**src/rtl/qr_norm_ctrl.sv**
```systemverilog
// qr_norm_ctrl: streams signed vector elements, accumulates their squares and returns the
// 2-norm through an external stallable sqrt pipe.
// Build option: define QR_NORM_SAT_EN to saturate the sum of squares and flag overflow;
// without it the sum wraps modulo 2^ACC_W and norm_ovf stays 0.
module qr_norm_ctrl #(
    parameter int DATA_W      = 16,
    parameter int ACC_W       = 33,
    parameter int MAX_LEN     = 8,
    parameter int SQRT_STAGES = 5
) (
    input  logic                   clk,
    input  logic                   rst_n,
    input  logic                   in_valid,
    output logic                   in_ready,
    input  logic [DATA_W-1:0]      in_data,
    input  logic                   in_last,
    output logic [ACC_W-1:0]       sq_a,
    output logic                   sq_en,
    input  logic [(ACC_W+1)/2-1:0] sq_root,
    output logic                   norm_valid,
    input  logic                   norm_ready,
    output logic [(ACC_W+1)/2-1:0] norm_data,
    output logic [3:0]             norm_cnt,
    output logic                   norm_ovf
);
    logic [DATA_W-1:0]      mag;
    logic [2*DATA_W-1:0]    sq;
    logic [ACC_W-1:0]       acc;
    logic [ACC_W-1:0]       acc_nx;
    logic [3:0]             cnt;
    logic [3:0]             cnt_nx;
    logic                   ovf_nx;
    logic                   take;
    logic                   last;
    logic [SQRT_STAGES-1:0] tok;
    logic [3:0]             tok_cnt [SQRT_STAGES];
    logic                   tok_ovf [SQRT_STAGES];

    // The whole datapath, sqrt pipe included, advances only when the output slot can move
    assign sq_en    = !norm_valid || norm_ready;
    assign in_ready = sq_en;
    assign take     = in_valid && sq_en;
    assign cnt_nx   = cnt + 4'd1;
    assign last     = in_last || cnt_nx == 4'(MAX_LEN);
    assign mag      = in_data[DATA_W-1] ? ~in_data + DATA_W'(1) : in_data;
    assign sq       = {{DATA_W{1'b0}}, mag} * {{DATA_W{1'b0}}, mag};

`ifdef QR_NORM_SAT_EN
    logic [ACC_W:0] sum;
    logic           ovf;

    assign sum    = {1'b0, acc} + (ACC_W+1)'(sq);
    assign acc_nx = sum[ACC_W] ? '1 : sum[ACC_W-1:0];
    assign ovf_nx = ovf || sum[ACC_W];

    // Sticky overflow flag of the vector being accumulated, cleared when it issues
    always_ff @(posedge clk or negedge rst_n) begin
        if (!rst_n)
            ovf <= 1'b0;
        else if (take)
            ovf <= last ? 1'b0 : ovf_nx;
    end
`else
    assign acc_nx = acc + ACC_W'(sq);
    assign ovf_nx = 1'b0;
`endif

    // Accumulate, issue to the sqrt pipe, shift in-flight tokens and register the result
    always_ff @(posedge clk or negedge rst_n) begin
        if (!rst_n) begin
            acc        <= '0;
            cnt        <= '0;
            sq_a       <= '0;
            tok        <= '0;
            for (int i = 0; i < SQRT_STAGES; i++) begin
                tok_cnt[i] <= '0;
                tok_ovf[i] <= 1'b0;
            end
            norm_valid <= 1'b0;
            norm_data  <= '0;
            norm_cnt   <= '0;
            norm_ovf   <= 1'b0;
        end else if (sq_en) begin
            if (take) begin
                acc <= last ? '0 : acc_nx;
                cnt <= last ? '0 : cnt_nx;
                if (last)
                    sq_a <= acc_nx;
            end
            tok[0]     <= take && last;
            tok_cnt[0] <= cnt_nx;
            tok_ovf[0] <= ovf_nx;
            for (int i = 1; i < SQRT_STAGES; i++) begin
                tok[i]     <= tok[i-1];
                tok_cnt[i] <= tok_cnt[i-1];
                tok_ovf[i] <= tok_ovf[i-1];
            end
            norm_valid <= tok[SQRT_STAGES-1];
            if (tok[SQRT_STAGES-1]) begin
                norm_data <= sq_root;
                norm_cnt  <= tok_cnt[SQRT_STAGES-1];
                norm_ovf  <= tok_ovf[SQRT_STAGES-1];
            end
        end
    end
endmodule
```
**config.mk**
```make
export PLATFORM = ihp-sg13g2
export DESIGN_NAME = qr_norm_ctrl
export DESIGN_NICKNAME = d
export VERILOG_FILES = /design/src/rtl/qr_norm_ctrl.sv
export SDC_FILE = /design/constraint.sdc
export NUM_CORES = 1
export LEC_CHECK = 0
export BUFFER_PORTS_ARGS = -buffer_cell sg13g2_buf_2
export CORE_MARGIN = 20
export CORE_UTILIZATION = 55
export CTS_CLUSTER_DIAMETER = 80
export CTS_CLUSTER_SIZE = 6
export DETAILED_ROUTE_END_ITERATION = 8
export PLACE_DENSITY = 0.75
export SYNTH_ARGS = -nofsm -noshare
export SYNTH_HDL_FRONTEND = slang
export SYNTH_SLANG_ARGS = --single-unit
```
**constraint.sdc**
```tcl
create_clock -name clk -period 4.85 [get_ports clk]
set_input_delay 0.97 -clock clk [delete_from_list [all_inputs] [get_ports clk]]
set_output_delay 0.97 -clock clk [all_outputs]
set_load 0.005 [all_outputs]
```
==> metrics.md, run 1 <==
| Metric | Value |
|---|---|
| Status | complete, but fails checks |
| Failing checks | fanout limit, setup timing |
| Area Growth Syn to Fin | 32.5% |
| Top area cells in the synthesized netlist | dfrbpq_1 (16%), xnor2_1 (11%), o21ai_1 (8.3%), nand2_1 (5.9%), a21oi_1 (5.6%) |
| Post-synth top cells | o21ai_1 (331), nand2_1 (293), xnor2_1 (280) |
| Mux cell area share after synthesis | 4.64% |
| Simple-Gate Fraction of Synth Area | 29.6% |
| Starting Density | 55.7% |
| Max-slew violation count | 0 |
| CTS buffer count | 49 |
| Io pins | 96 |
| Core area | 64,700 um^2 |
| Post-Layout Inst Area | 47,700 um^2 |
| Routed via count | 28,700 |
| GRT overflow | 0 |
| Yosys top cell area share | 15.9% |
| Worst slew margin | 79.6% |
| Final hold vios | 0 |
| Iter 0 DRT Violations | 3,039 |
| Antenna Nets Post-Route | 0 |
| Total Wirelength | 115,000 um |
| Grt Metal3 use | 23.3% |
| Power density cells | 249 nW/um^2 |
| Nets | 4,365 |
| Gr busiest metal | Metal2 |
| Pleak | 1.44 uW |
| Gr usage total | 16.1% |
| Unrepaired setup endpoints after global routing | yes |
| Pwr Total | 11,900 uW |
| Pin count of the biggest net entering global routing | 17 |
| Sequential-to-total area share from yosys stat | 15.9% |
| Yosys warning count | 1 |
| Via-per-instance ratio | 6.62 |
| N_diodes | 0 |
| Tapcells | 0 |
| Routability cong. | 0.643 |
| Most common cell in the synthesized netlist | o21ai_1 |
| Fin cells | 4,336 |
| PnR worst setup slack | -0.272 ns |
| Final Setup Violations | 17 |
| Yosys cell types | 39 |
| Clock skew | 0.0146 ns |
| Die width | 296 um |
| Max IR drop VDD | 0.0124 V |
| Period utilization | 106% |
| Placed cells | 4,112 |
| Clock buffer depth | 3 |
| Vias in the first global route | 25,500 |
| Initial antenna violation count | 0 |
| Clock Pin Slew Worst Setup and Hold Paths | 0.03 ns |
| Ys flop type | dfrbpq_1 |
| Tmin final | 5.12 ns |
| Worst-Margin Slew | 0.512 ns |
| F_max | 195 MHz |
| Worst-skew pair later-pin latency | 0.37 ns |
| Hold Path Class | flop to flop |
| Avg Cell Area, Syn | 11.7 um^2 |
| Post-Syn Area | 36,000 um^2 |
| Flop-to-flop setup slack | 0.57 ns |
| Post-route DRC | 0 |
| Util after Layout | 73.8% |
| Setup CP Type | input port to flop |
| H-tree Lvls | 5 |
| Slowest-stage cell, CP | or4_1 |
| Register bit total from synthesis | 117 |
| CTS tree | done |
| Metal3 WL | 45,000 um |
| Die Height | 296 um |
| Max-fanout violation count | 1 |
| Area leader, netlist | dfrbpq_1 |
| Pre-Repair DR Iteration Count | 5 |
| Avg WL per Cell | 26.5 um |
| Buffers on Ports | 94 |
| CP max stage delay | 0.25 ns |
| Largest family of logic cells by synthesized area | simple AND/OR/NAND/NOR gates |
| Post-Syn Instances | 3,068 |
| Clk sink count | 117 |
| WL Metal4 | 17,800 um |
| Num rows | 67 |
| Crit path launch type | input port |
| Max Cap Viol | 0 |
| Cts-stage hold buffer count | 0 |
| Share of cells above drive strength 1 | 13.6% |
| CP Capture Type | flop |
| Dpl cell area | 43,900 um^2 |
| Net Count, Synth | 3,106 |
| Critical Path RT | 5.07 ns |
| Metal2 Track Usage GR | 39.7% |
| DIE AREA | 87,600 um^2 |
| Hpwl dp | 91,000 um |
| First-pass GRT wire length | 171,000 um |
| Metal2 wire length | 50,400 um |
| Clock root buffer | buf_8 |
| Hold Slack | 0.280 ns |
| CP max FO | 7 |
| Compound-Gate Fraction of Synth Area | 23.9% |
| Xor/xnor share of the synthesized area | 14.4% |
| CP arrival | 5.35 ns |
| Metal4 usage | 3.07% |
[repair_timing]
item / in CTS / in global routing
setup endpoints to repair: 22 / 27
resized for setup: 68 / 131
hold endpoints to repair: 0 / 0
pin swaps: 99 / 176
setup buffers: 79 / 91
[report_power, final]
group	internal (uW)	switching [uW]
registers	1920	216
clock network	983	407
logic	3860	4500
[sequential cells by signal (all words and copies together), names as in the netlist]
signal,cells
norm_data,17
tok,5
norm_valid,1
tok_cnt,20
norm_cnt,4
sq_a,33
cnt,4
acc,33
[layout by cell type, fill, tap and decap left out, types with 38 or more instances in the layout]
cell	n
a21oi_1	193
xnor2_1	280
nand3_1	109
a21o_1	94
and2_1	81
buf_1	1221
xor2_1	77
or2_1	54
nor3_1	71
nand2_1	281
nor2b_1	45
buf_8	77
mux2_1	88
o21ai_1	331
nor2_1	226
nand2b_1	76
dfrbpq_1	117
a21oi_2	43
buf_2	297
a22oi_1	71
a221oi_1	95
nand4_1	44
inv_1	70
buf_4	38
[layer usage]
metal / up-vias / share of wire, %
Metal5: - / 1.7
Metal4: 205 / 15
Metal3: 2677 / 39
Metal2: 12700 / 44
Metal1: 13200 / -
[cells by family (layout without fill, tap and decap cells)]
kind of cell,count (synthesis),in the layout
AND/OR/NAND/NOR,1206,1206
AO/OA/AOI/OAI,832,832
buffers and inverters,464,1732
XOR/XNOR,357,357
flip-flops,117,117
multiplexers,91,91
other,1,1
[metrics by stage]
| stage | setup TNS, ns | worst slack (ns) |
|---|---|---|
| finish | -3.00 | -0.272 |
| global route | -7.59 | -0.479 |
| CTS | 0 | 0.000734 |
| detailed placement | -12.30 | -0.603 |
| global placement | -8.73 | -0.531 |
| floorplan | 0 | 0.0821 |
[worst paths after layout]
| check | start | end | cells past startpoint |
|---|---|---|---|
| setup / recovery | in_data[0] | sq_a[29]$_DFFE_PN0P_ | 34 |
| hold / removal | sq_a[15]$_DFFE_PN0P_ | sq_a[15]$_DFFE_PN0P_ | 2 |
| setup reg to reg | acc[4]$_DFFE_PN0P_ | sq_a[31]$_DFFE_PN0P_ | 29 |
| hold reg to reg | sq_a[15]$_DFFE_PN0P_ | sq_a[15]$_DFFE_PN0P_ | 2 |
| max in group asynchronous | rst_n | sq_a[9]$_DFFE_PN0P_ | 5 |
| min in group asynchronous | rst_n | sq_a[21]$_DFFE_PN0P_ | 1 |
[worst max-delay path: cells and delay by family]
family | cells | cell delay (ns)
AND/OR/NAND/NOR | 10 | 1.29
AO/OA/AOI/OAI | 9 | 1.19
buffers and inverters | 9 | 0.94
XOR/XNOR | 6 | 0.93
[layout make-up]
type / count / area, um^2
clock inverters: 11 / 59.9
tie cells: 1 / 7.26
fillers: 2925 / 16900
clock buffers: 49 / 1500
flip-flops and latches: 117 / 5730
multi-input cells: 2486 / 26700
repair buffers: 1605 / 13400
inverters: 67 / 379
(Power assumes the default switching activity.)
==> run 2: changes to the inputs <==
--- a/config.mk
+++ b/config.mk
@@ -5,13 +5,14 @@
 export SDC_FILE = /design/constraint.sdc
 export NUM_CORES = 1
 export LEC_CHECK = 0
+export ABC_AREA = 1
 export BUFFER_PORTS_ARGS = -buffer_cell sg13g2_buf_2
 export CORE_MARGIN = 20
 export CORE_UTILIZATION = 55
 export CTS_CLUSTER_DIAMETER = 80
 export CTS_CLUSTER_SIZE = 6
 export DETAILED_ROUTE_END_ITERATION = 8
-export PLACE_DENSITY = 0.75
+export PLACE_DENSITY = 0.76
 export SYNTH_ARGS = -nofsm -noshare
 export SYNTH_HDL_FRONTEND = slang
 export SYNTH_SLANG_ARGS = --single-unit
==> run 2 against run 1 <==
The flow still finishes with violations (fanout limit, setup timing). Non-clock buffer count fell by 692. Die area fell by 27%. Flip-flop and latch count did not move. Cell count fell by 30%. Wire length fell by 45%. Critical path type unchanged. Critical path depth rose by 19. Area after synthesis fell by 31%.
==> metrics.md, run 2 <==
| Metric | Value |
|---|---|
| Metal4 usage | 0.712% (-2.4 points) |
| Crit path launch type | input port |
| Net Count, Synth | 2,174 (-30%) |
| Cts-stage hold buffer count | 0 (unchanged) |
| N_diodes | 0 (unchanged) |
| Pre-Repair DR Iteration Count | 5 (unchanged) |
| Final hold vios | 0 (unchanged) |
| Io pins | 96 (unchanged) |
| Unrepaired setup endpoints after global routing | yes |
| Setup CP Type | input port to flop |
| Die Height | 252 um (-15%) |
| Nets | 3,054 (-30%) |
| Commonest non-fill, non-tap cells in the layout | buf_1 (752), nand2_1 (357), inv_1 (255) |
| Placed cells | 2,820 (-31%) |
| Worst-skew pair later-pin latency | 0.38 ns (about the same) |
| Avg Cell Area, Syn | 11.6 um^2 (-1.0%) |
| Share of cells above drive strength 1 | 15.8% (+2.2 points) |
| Xor/xnor share of the synthesized area | 16.4% (+2.0 points) |
| Clk sink count | 117 (unchanged) |
| Max-slew violation count | 0 (unchanged) |
| Mux cell area share after synthesis | 4.24% (-0.40 points) |
| Gr busiest metal | Metal2 |
| Grt Metal3 use | 17.0% (-6.3 points) |
| First-pass GRT wire length | 97,300 um (-43%) |
| Gr usage total | 12.3% (-3.8 points) |
| CP Capture Type | flop |
| Avg WL per Cell | 20.9 um (-21%) |
| Buffers on Ports | 94 (unchanged) |
| Top Registers | acc (33), sq_a (33), tok_cnt (20) |
| Buf/Inv on CP | 9 (unchanged) |
| Post-Syn Area | 24,800 um^2 (-31%) |
| Failing checks | fanout limit, setup timing |
| Reg-to-reg startpoint | acc[1]$_DFFE_PN0P_ |
| Period utilization | 107% (+1.6 points) |
| Hpwl dp | 45,500 um (-50%) |
| Simple-Gate Fraction of Synth Area | 36.3% (+6.7 points) |
| CP arrival | 5.45 ns (+0.10 ns) |
| Routed via count | 17,100 (-40%) |
| Area Growth Syn to Fin | 32.4% (about the same) |
| DIE AREA | 63,700 um^2 (-27%) |
| CP max stage delay | 0.16 ns (-0.09 ns) |
| Antenna Nets Post-Route | 0 (unchanged) |
| Max-fanout violation count | 1 (unchanged) |
| H-tree Lvls | 5 (unchanged) |
| Worst-Margin Slew | 0.702 ns (+0.191 ns) |
| Routability cong. | 0.512 (-20%) |
| Tmin final | 5.20 ns (+0.0790 ns) |
| Yosys cell types | 34 (-13%) |
| Register bit total from synthesis | 117 (unchanged) |
| Clock Pin Slew Worst Setup and Hold Paths | 0.02 ns (about the same) |
| Num rows | 55 (-18%) |
| Min-delay src | norm_cnt[0]$_DFFE_PN0P_ |
| Clock root buffer | buf_8 |
| Most common cell in the synthesized netlist | nand2_1 |
| Via-per-instance ratio | 5.67 (-14%) |
| Yosys warning count | 1 (unchanged) |
| Top area cells in the synthesized netlist | dfrbpq_1 (23%), nand2_1 (13%), xnor2_1 (13%), nand3_1 (7.5%), inv_1 (5.6%) |
| Final Setup Violations | 14 (-3) |
| Core area | 44,100 um^2 (-32%) |
| Post-Syn Instances | 2,136 (-30%) |
| Worst slew margin | 72.0% (-7.6 points) |
| CTS tree | done |
| Post-synth top cells | nand2_1 (442), inv_1 (254), xnor2_1 (214) |
| Iter 0 DRT Violations | 1,113 (-63%) |
| Clock buffer depth | 3 (unchanged) |
| Largest family of logic cells by synthesized area | simple AND/OR/NAND/NOR gates |
| Fillers | 2,011 (-31%) |
| Sequential-to-total area share from yosys stat | 23.1% (+7.2 points) |
| Area leader, netlist | dfrbpq_1 |
| CTS buffer count | 49 (unchanged) |
| Critical Path RT | 5.10 ns (+0.03 ns) |
| GRT overflow | 0 (unchanged) |
| CP max FO | 8 (+1) |
| Clock skew | 0.0177 ns (+0.00316 ns) |
| Compound-Gate Fraction of Synth Area | 9.16% (-15 points) |
| Status | complete, but fails checks |
| Pin count of the biggest net entering global routing | 17 (unchanged) |
| Slowest-stage cell, CP | xor2_1 |
| Fin cells | 3,025 (-30%) |
| Commonest non-fill, non-tap cell in the layout | buf_1 |
| Yosys top cell area share | 23.1% (+7.2 points) |
| Max Cap Viol | 0 (unchanged) |
| Die width | 252 um (-15%) |
| Top cell family by delay on the critical path | simple AND/OR/NAND/NOR gates |
| Tapcells | 0 (unchanged) |
| F_max | 192 MHz (-1.5%) |
| Crit path from | in_data[1] |
| Hold Path Class | flop to flop |
| Total Wirelength | 63,100 um (-45%) |
| Metal2 Track Usage GR | 33.6% (-6.1 points) |
| Ys flop type | dfrbpq_1 |
| Vias in the first global route | 15,800 (-38%) |
| Initial antenna violation count | 0 (unchanged) |
| Starting Density | 56.3% (+0.57 points) |
| CP most frequent cell | nand2_2 |
| PnR worst setup slack | -0.351 ns (-0.0790 ns) |
| Post-route DRC | 0 (unchanged) |
## run 2: cell count changes after synthesis, sizes merged, moves of 111 or more
cell | before | now
nand2 | 300 | 524
a21oi | 236 | 125
o21ai | 331 | 84
buf | 397 | 84
inv | 67 | 267
## run 2: final timing paths
check,endpoint,slack (ns),depth (start not counted)
max,sq_a[32]$_DFFE_PN0P_,-0.35,53
min,norm_cnt[0]$_DFFE_PN0P_,0.29,2
max reg2reg,sq_a[32]$_DFFE_PN0P_,0.92,41
min reg2reg,norm_cnt[0]$_DFFE_PN0P_,0.29,2
max in group asynchronous,acc[10]$_DFFE_PN0P_,2.96,5
min in group asynchronous,norm_data[10]$_DFFE_PN0P_,0.82,1
## run 2: cells by family after synthesis
kind of cell              Yosys count
and+or+nand+nor                  1087
buffers and inverters             351
xor gates and xnor gates          280
AOI/OAI and AO/OA                 242
DFF                               117
muxes                              58
other                               1
## run 2: final cells by class
class	count	area [um^2]	area share [%]
Clock buffer	49	1500	4.57
Clock inverter	11	59.9	0.182
Inverter	267	1520	4.61
Multi-Input combinational cell	1667	16900	51.5
Sequential cell	117	5730	17.4
Tie cell	1	7.26	0.0221
Timing Repair Buffer	913	7130	21.7
## run 2: tightest hold or removal path: cells and delay by family, from the launching register on
family / cells / cell delay, ns
AOI/OAI and AO/OA: 1 / 0.04
DFF: 1 / 0.17
and+or+nand+nor: 1 / 0.04
## run 2: repair_timing
| item | in CTS | in global routing |
|---|---|---|
| setup buffers | 95 | 67 |
| endpoints found under the setup margin | 11 | 25 |
| gates resized for setup | 88 | 89 |
| pin swaps | 109 | 134 |
## run 2: layer usage
metal | up-vias | wire length, um
Metal3 | 899 | 23600
Metal5 | - | 68
Metal2 | 7653 | 33700
Metal4 | 14 | 5770
Metal1 | 8578 | -
## run 2: through the flow
step	hold WS [ns]	cell area (um^2)	setup slack, ns	setup TNS, ns	utilization (%)
floorplan	0.268	24900	-0.0348	-0.0930	-
global placement	0.278	29500	-0.366	-4.19	66.9
detailed placement	0.282	29500	-0.603	-8.16	66.9
CTS	0.296	32200	-0.0452	-0.226	73.0
global route	0.313	32900	-0.698	-10.15	74.6
finish	0.294	32900	-0.351	-3.11	74.6
Power of run 2 is left out: the tool's default activity adds up to more than one toggle a clock period on the data nets, which glitch-free logic cannot reach.
==> run 3: changes to the inputs <==
--- a/config.mk
+++ b/config.mk
@@ -12,7 +12,7 @@
 export CTS_CLUSTER_DIAMETER = 80
 export CTS_CLUSTER_SIZE = 6
 export DETAILED_ROUTE_END_ITERATION = 8
-export PLACE_DENSITY = 0.76
+export PLACE_DENSITY = 0.73
 export SYNTH_ARGS = -nofsm -noshare
 export SYNTH_HDL_FRONTEND = slang
 export SYNTH_SLANG_ARGS = --single-unit
==> constraint.sdc (replaced) <==
create_clock -name clk -period 5.84 [get_ports clk]
set_input_delay 1.168 -clock clk [delete_from_list [all_inputs] [get_ports clk]]
set_output_delay 1.168 -clock clk [all_outputs]
set_load 0.005 [all_outputs]
==> run 3 against run 2 <==
Wire length shrank 23%. Via count shrank 21%. Critical path depth shrank 8. Cell count shrank 22%. Die area is the same. Count of clock-buffer cells in the layout is the same. Register-to-register slack gained 0.92 ns. First-iteration DRC count shrank 40%. Non-clock buffer count shrank 673. Flip-flop and latch count is the same. The run ends with fanout limit unresolved. Sequential share of layout area grew 3.5 points. Critical path type unchanged. Global-route usage shrank 2.5 points.
==> metrics.md, run 3 (same netlist as run 2, synthesis figures left out) <==
| Metric | Value |
|---|---|
| Metal3 WL | 20,200 um (-14%) |
| N_diodes | 0 (unchanged) |
| Failing checks | fanout limit |
| Clock root buffer | buf_8 |
| Top Registers | acc (33), sq_a (33), tok_cnt (20) |
| CP most frequent cell | nand2_2 |
| H-tree Lvls | 5 (unchanged) |
| Worst-skew pair later-pin latency | 0.37 ns (about the same) |
| Pin count of the biggest net entering global routing | 17 (unchanged) |
| GRT overflow | 0 (unchanged) |
| Routed via count | 13,500 (-21%) |
| Share of cells above drive strength 1 | 13.6% (-2.2 points) |
| Multi-input logic area | 16,500 um^2 (-2.4%) |
| Dpl cell area | 25,100 um^2 (-15%) |
| Initial antenna violation count | 0 (unchanged) |
| Tapcells | 0 (unchanged) |
| Buf/Inv on CP | 4 (-5) |
| CP max stage delay | 0.25 ns (+0.09 ns) |
| Routability cong. | 0.506 (-1.1%) |
| Final Setup Violations | 0 (-14) |
| Iter 0 DRT Violations | 665 (-40%) |
| Commonest non-fill, non-tap cell in the layout | nand2_1 |
| Nets | 2,381 (-22%) |
| Post-route DRC | 0 (unchanged) |
| Worst r2r dst | acc[32]$_DFFE_PN0P_ |
| First-pass GRT wire length | 77,900 um (-20%) |
| Gr usage total | 9.88% (-2.5 points) |
| Io pins | 96 (unchanged) |
| Worst slew margin | 77.4% (+5.4 points) |
| CP Capture Type | flop |
| Hpwl dp | 39,200 um (-14%) |
| Die width | 252 um (unchanged) |
| Antenna Nets Post-Route | 0 (unchanged) |
| Fillers | 2,479 (+23%) |
| WP depth | 45 (-15%) |
| Max-slew violation count | 0 (unchanged) |
| WHS Path Cells | 2 (unchanged) |
| CP max FO | 6 (-2) |
| Area Growth Syn to Fin | 10.1% |
| Metal2 wire length | 26,300 um (-22%) |
| Vias in the first global route | 13,000 (-18%) |
| Commonest non-fill, non-tap cells in the layout | nand2_1 (423), inv_1 (264), xnor2_1 (214) |
| Final hold vios | 0 (unchanged) |
| Critical Path RT | 6.09 ns (+0.99 ns) |
| Max-fanout violation count | 1 (unchanged) |
| CP arrival | 5.72 ns (+0.27 ns) |
| Core area | 44,100 um^2 (unchanged) |
| Buffers on Ports | 94 (unchanged) |
| Num rows | 55 (unchanged) |
| Sequential cell area | 5730 um^2 (unchanged) |
| F_max | 183 MHz |
| Flop-to-flop setup slack | 1.84 ns (+0.92 ns) |
| Crit path launch type | input port |
| Tmin final | 5.47 ns |
| DIE AREA | 63,700 um^2 (unchanged) |
| R2R cell count | 41 (unchanged) |
| Clock skew | 0.0147 ns (-0.00298 ns) |
| Status | complete, but fails checks |
| Die Height | 252 um (unchanged) |
| Slowest-stage cell, CP | o21ai_1 |
| Post-Layout Inst Area | 27,300 um^2 (-17%) |
| Pre-Repair DR Iteration Count | 5 (unchanged) |
| Hold Path End | sq_a[31]$_DFFE_PN0P_ |
| Max Cap Viol | 0 (unchanged) |
| Starting Density | 56.3% (unchanged) |
| Reg-to-reg startpoint | acc[1]$_DFFE_PN0P_ |
| CTS tree | done |
| Min-delay src | sq_a[31]$_DFFE_PN0P_ |
| Clock buffer depth | 3 (unchanged) |
| Setup CP Type | input port to flop |
| Top cell family by delay on the critical path | simple AND/OR/NAND/NOR gates |
| Clk sink count | 117 (unchanged) |
| Hold Path Class | flop to flop |
| Via-per-instance ratio | 5.75 (+1.5%) |
| Worst-Margin Slew | 0.566 ns (-0.136 ns) |
| Total Wirelength | 48,900 um (-23%) |
| Top sig layer | Metal5 |
| Avg WL per Cell | 20.8 um (-0.42%) |
| Period utilization | 93.7% |
| Clock Pin Slew Worst Setup and Hold Paths | 0.02 ns (about the same) |
| WL Metal4 | 2380 um (-59%) |
| Hold Slack | 0.288 ns (-0.00572 ns) |
| CTS buffer count | 49 (unchanged) |
## run 3: cell type report
cell class | instances | share of cell area (%)
Clock buffer | 49 | 5.50
Clock inverter | 11 | 0.219
Inverter | 267 | 5.49
Multi-Input combinational cell | 1667 | 60.5
Sequential cell | 117 | 21.0
Tie cell | 1 | 0.0266
Timing Repair Buffer | 240 | 7.29
## run 3: through the flow
stage / worst slack (ns) / instances / setup TNS [ns] / utilization [%]
final: 0.369 / 2352 / 0 / 62.0
after global routing: -0.0837 / 2352 / -0.323 / 62.0
after CTS: 0.300 / 2284 / 0 / 60.4
after detailed placement: -0.0980 / 2224 / -0.428 / 56.8
after global placement: 0.0342 / 2224 / 0 / 56.8
after floorplan: 0.706 / 2136 / 0 / -
## run 3: metal layers
metal / GRT usage [%] / up-vias
Metal2: 24.9 / 5927
Metal3: 15.4 / 375
Metal5: 0 / -
Metal1: - / 7222
Metal4: 0.291 / 2
## run 3: how the worst max path moves through the flow
stage	start	endpoint	slack, ns
final	in_data[0]	acc[32]$_DFFE_PN0P_	0.37
after global routing	in_data[0]	acc[31]$_DFFE_PN0P_	-0.08
after CTS	in_data[0]	acc[32]$_DFFE_PN0P_	0.30
after detailed placement	in_data[0]	sq_a[31]$_DFFE_PN0P_	-0.1
after global placement	in_data[0]	sq_a[32]$_DFFE_PN0P_	0.03
after floorplan	in_data[0]	acc[32]$_DFFE_PN0P_	0.71
## run 3: worst register-to-register path: cells and delay by family (launching register included)
family                 cells  stage delay, ns
AND/OR/NAND/NOR           34            2.71
XOR/XNOR                   3            0.51
AO/OA/AOI/OAI              3            0.39
flip-flops                 1            0.20
buffers and inverters      1            0.06
## run 3: repair_timing
action	CTS	global route
setup endpoints to repair	0	14
resized for setup	0	48
hold buffers	0	0
endpoints found under the hold margin	0	0
setup buffers	0	68
Power of run 3 is left out for the same reason.
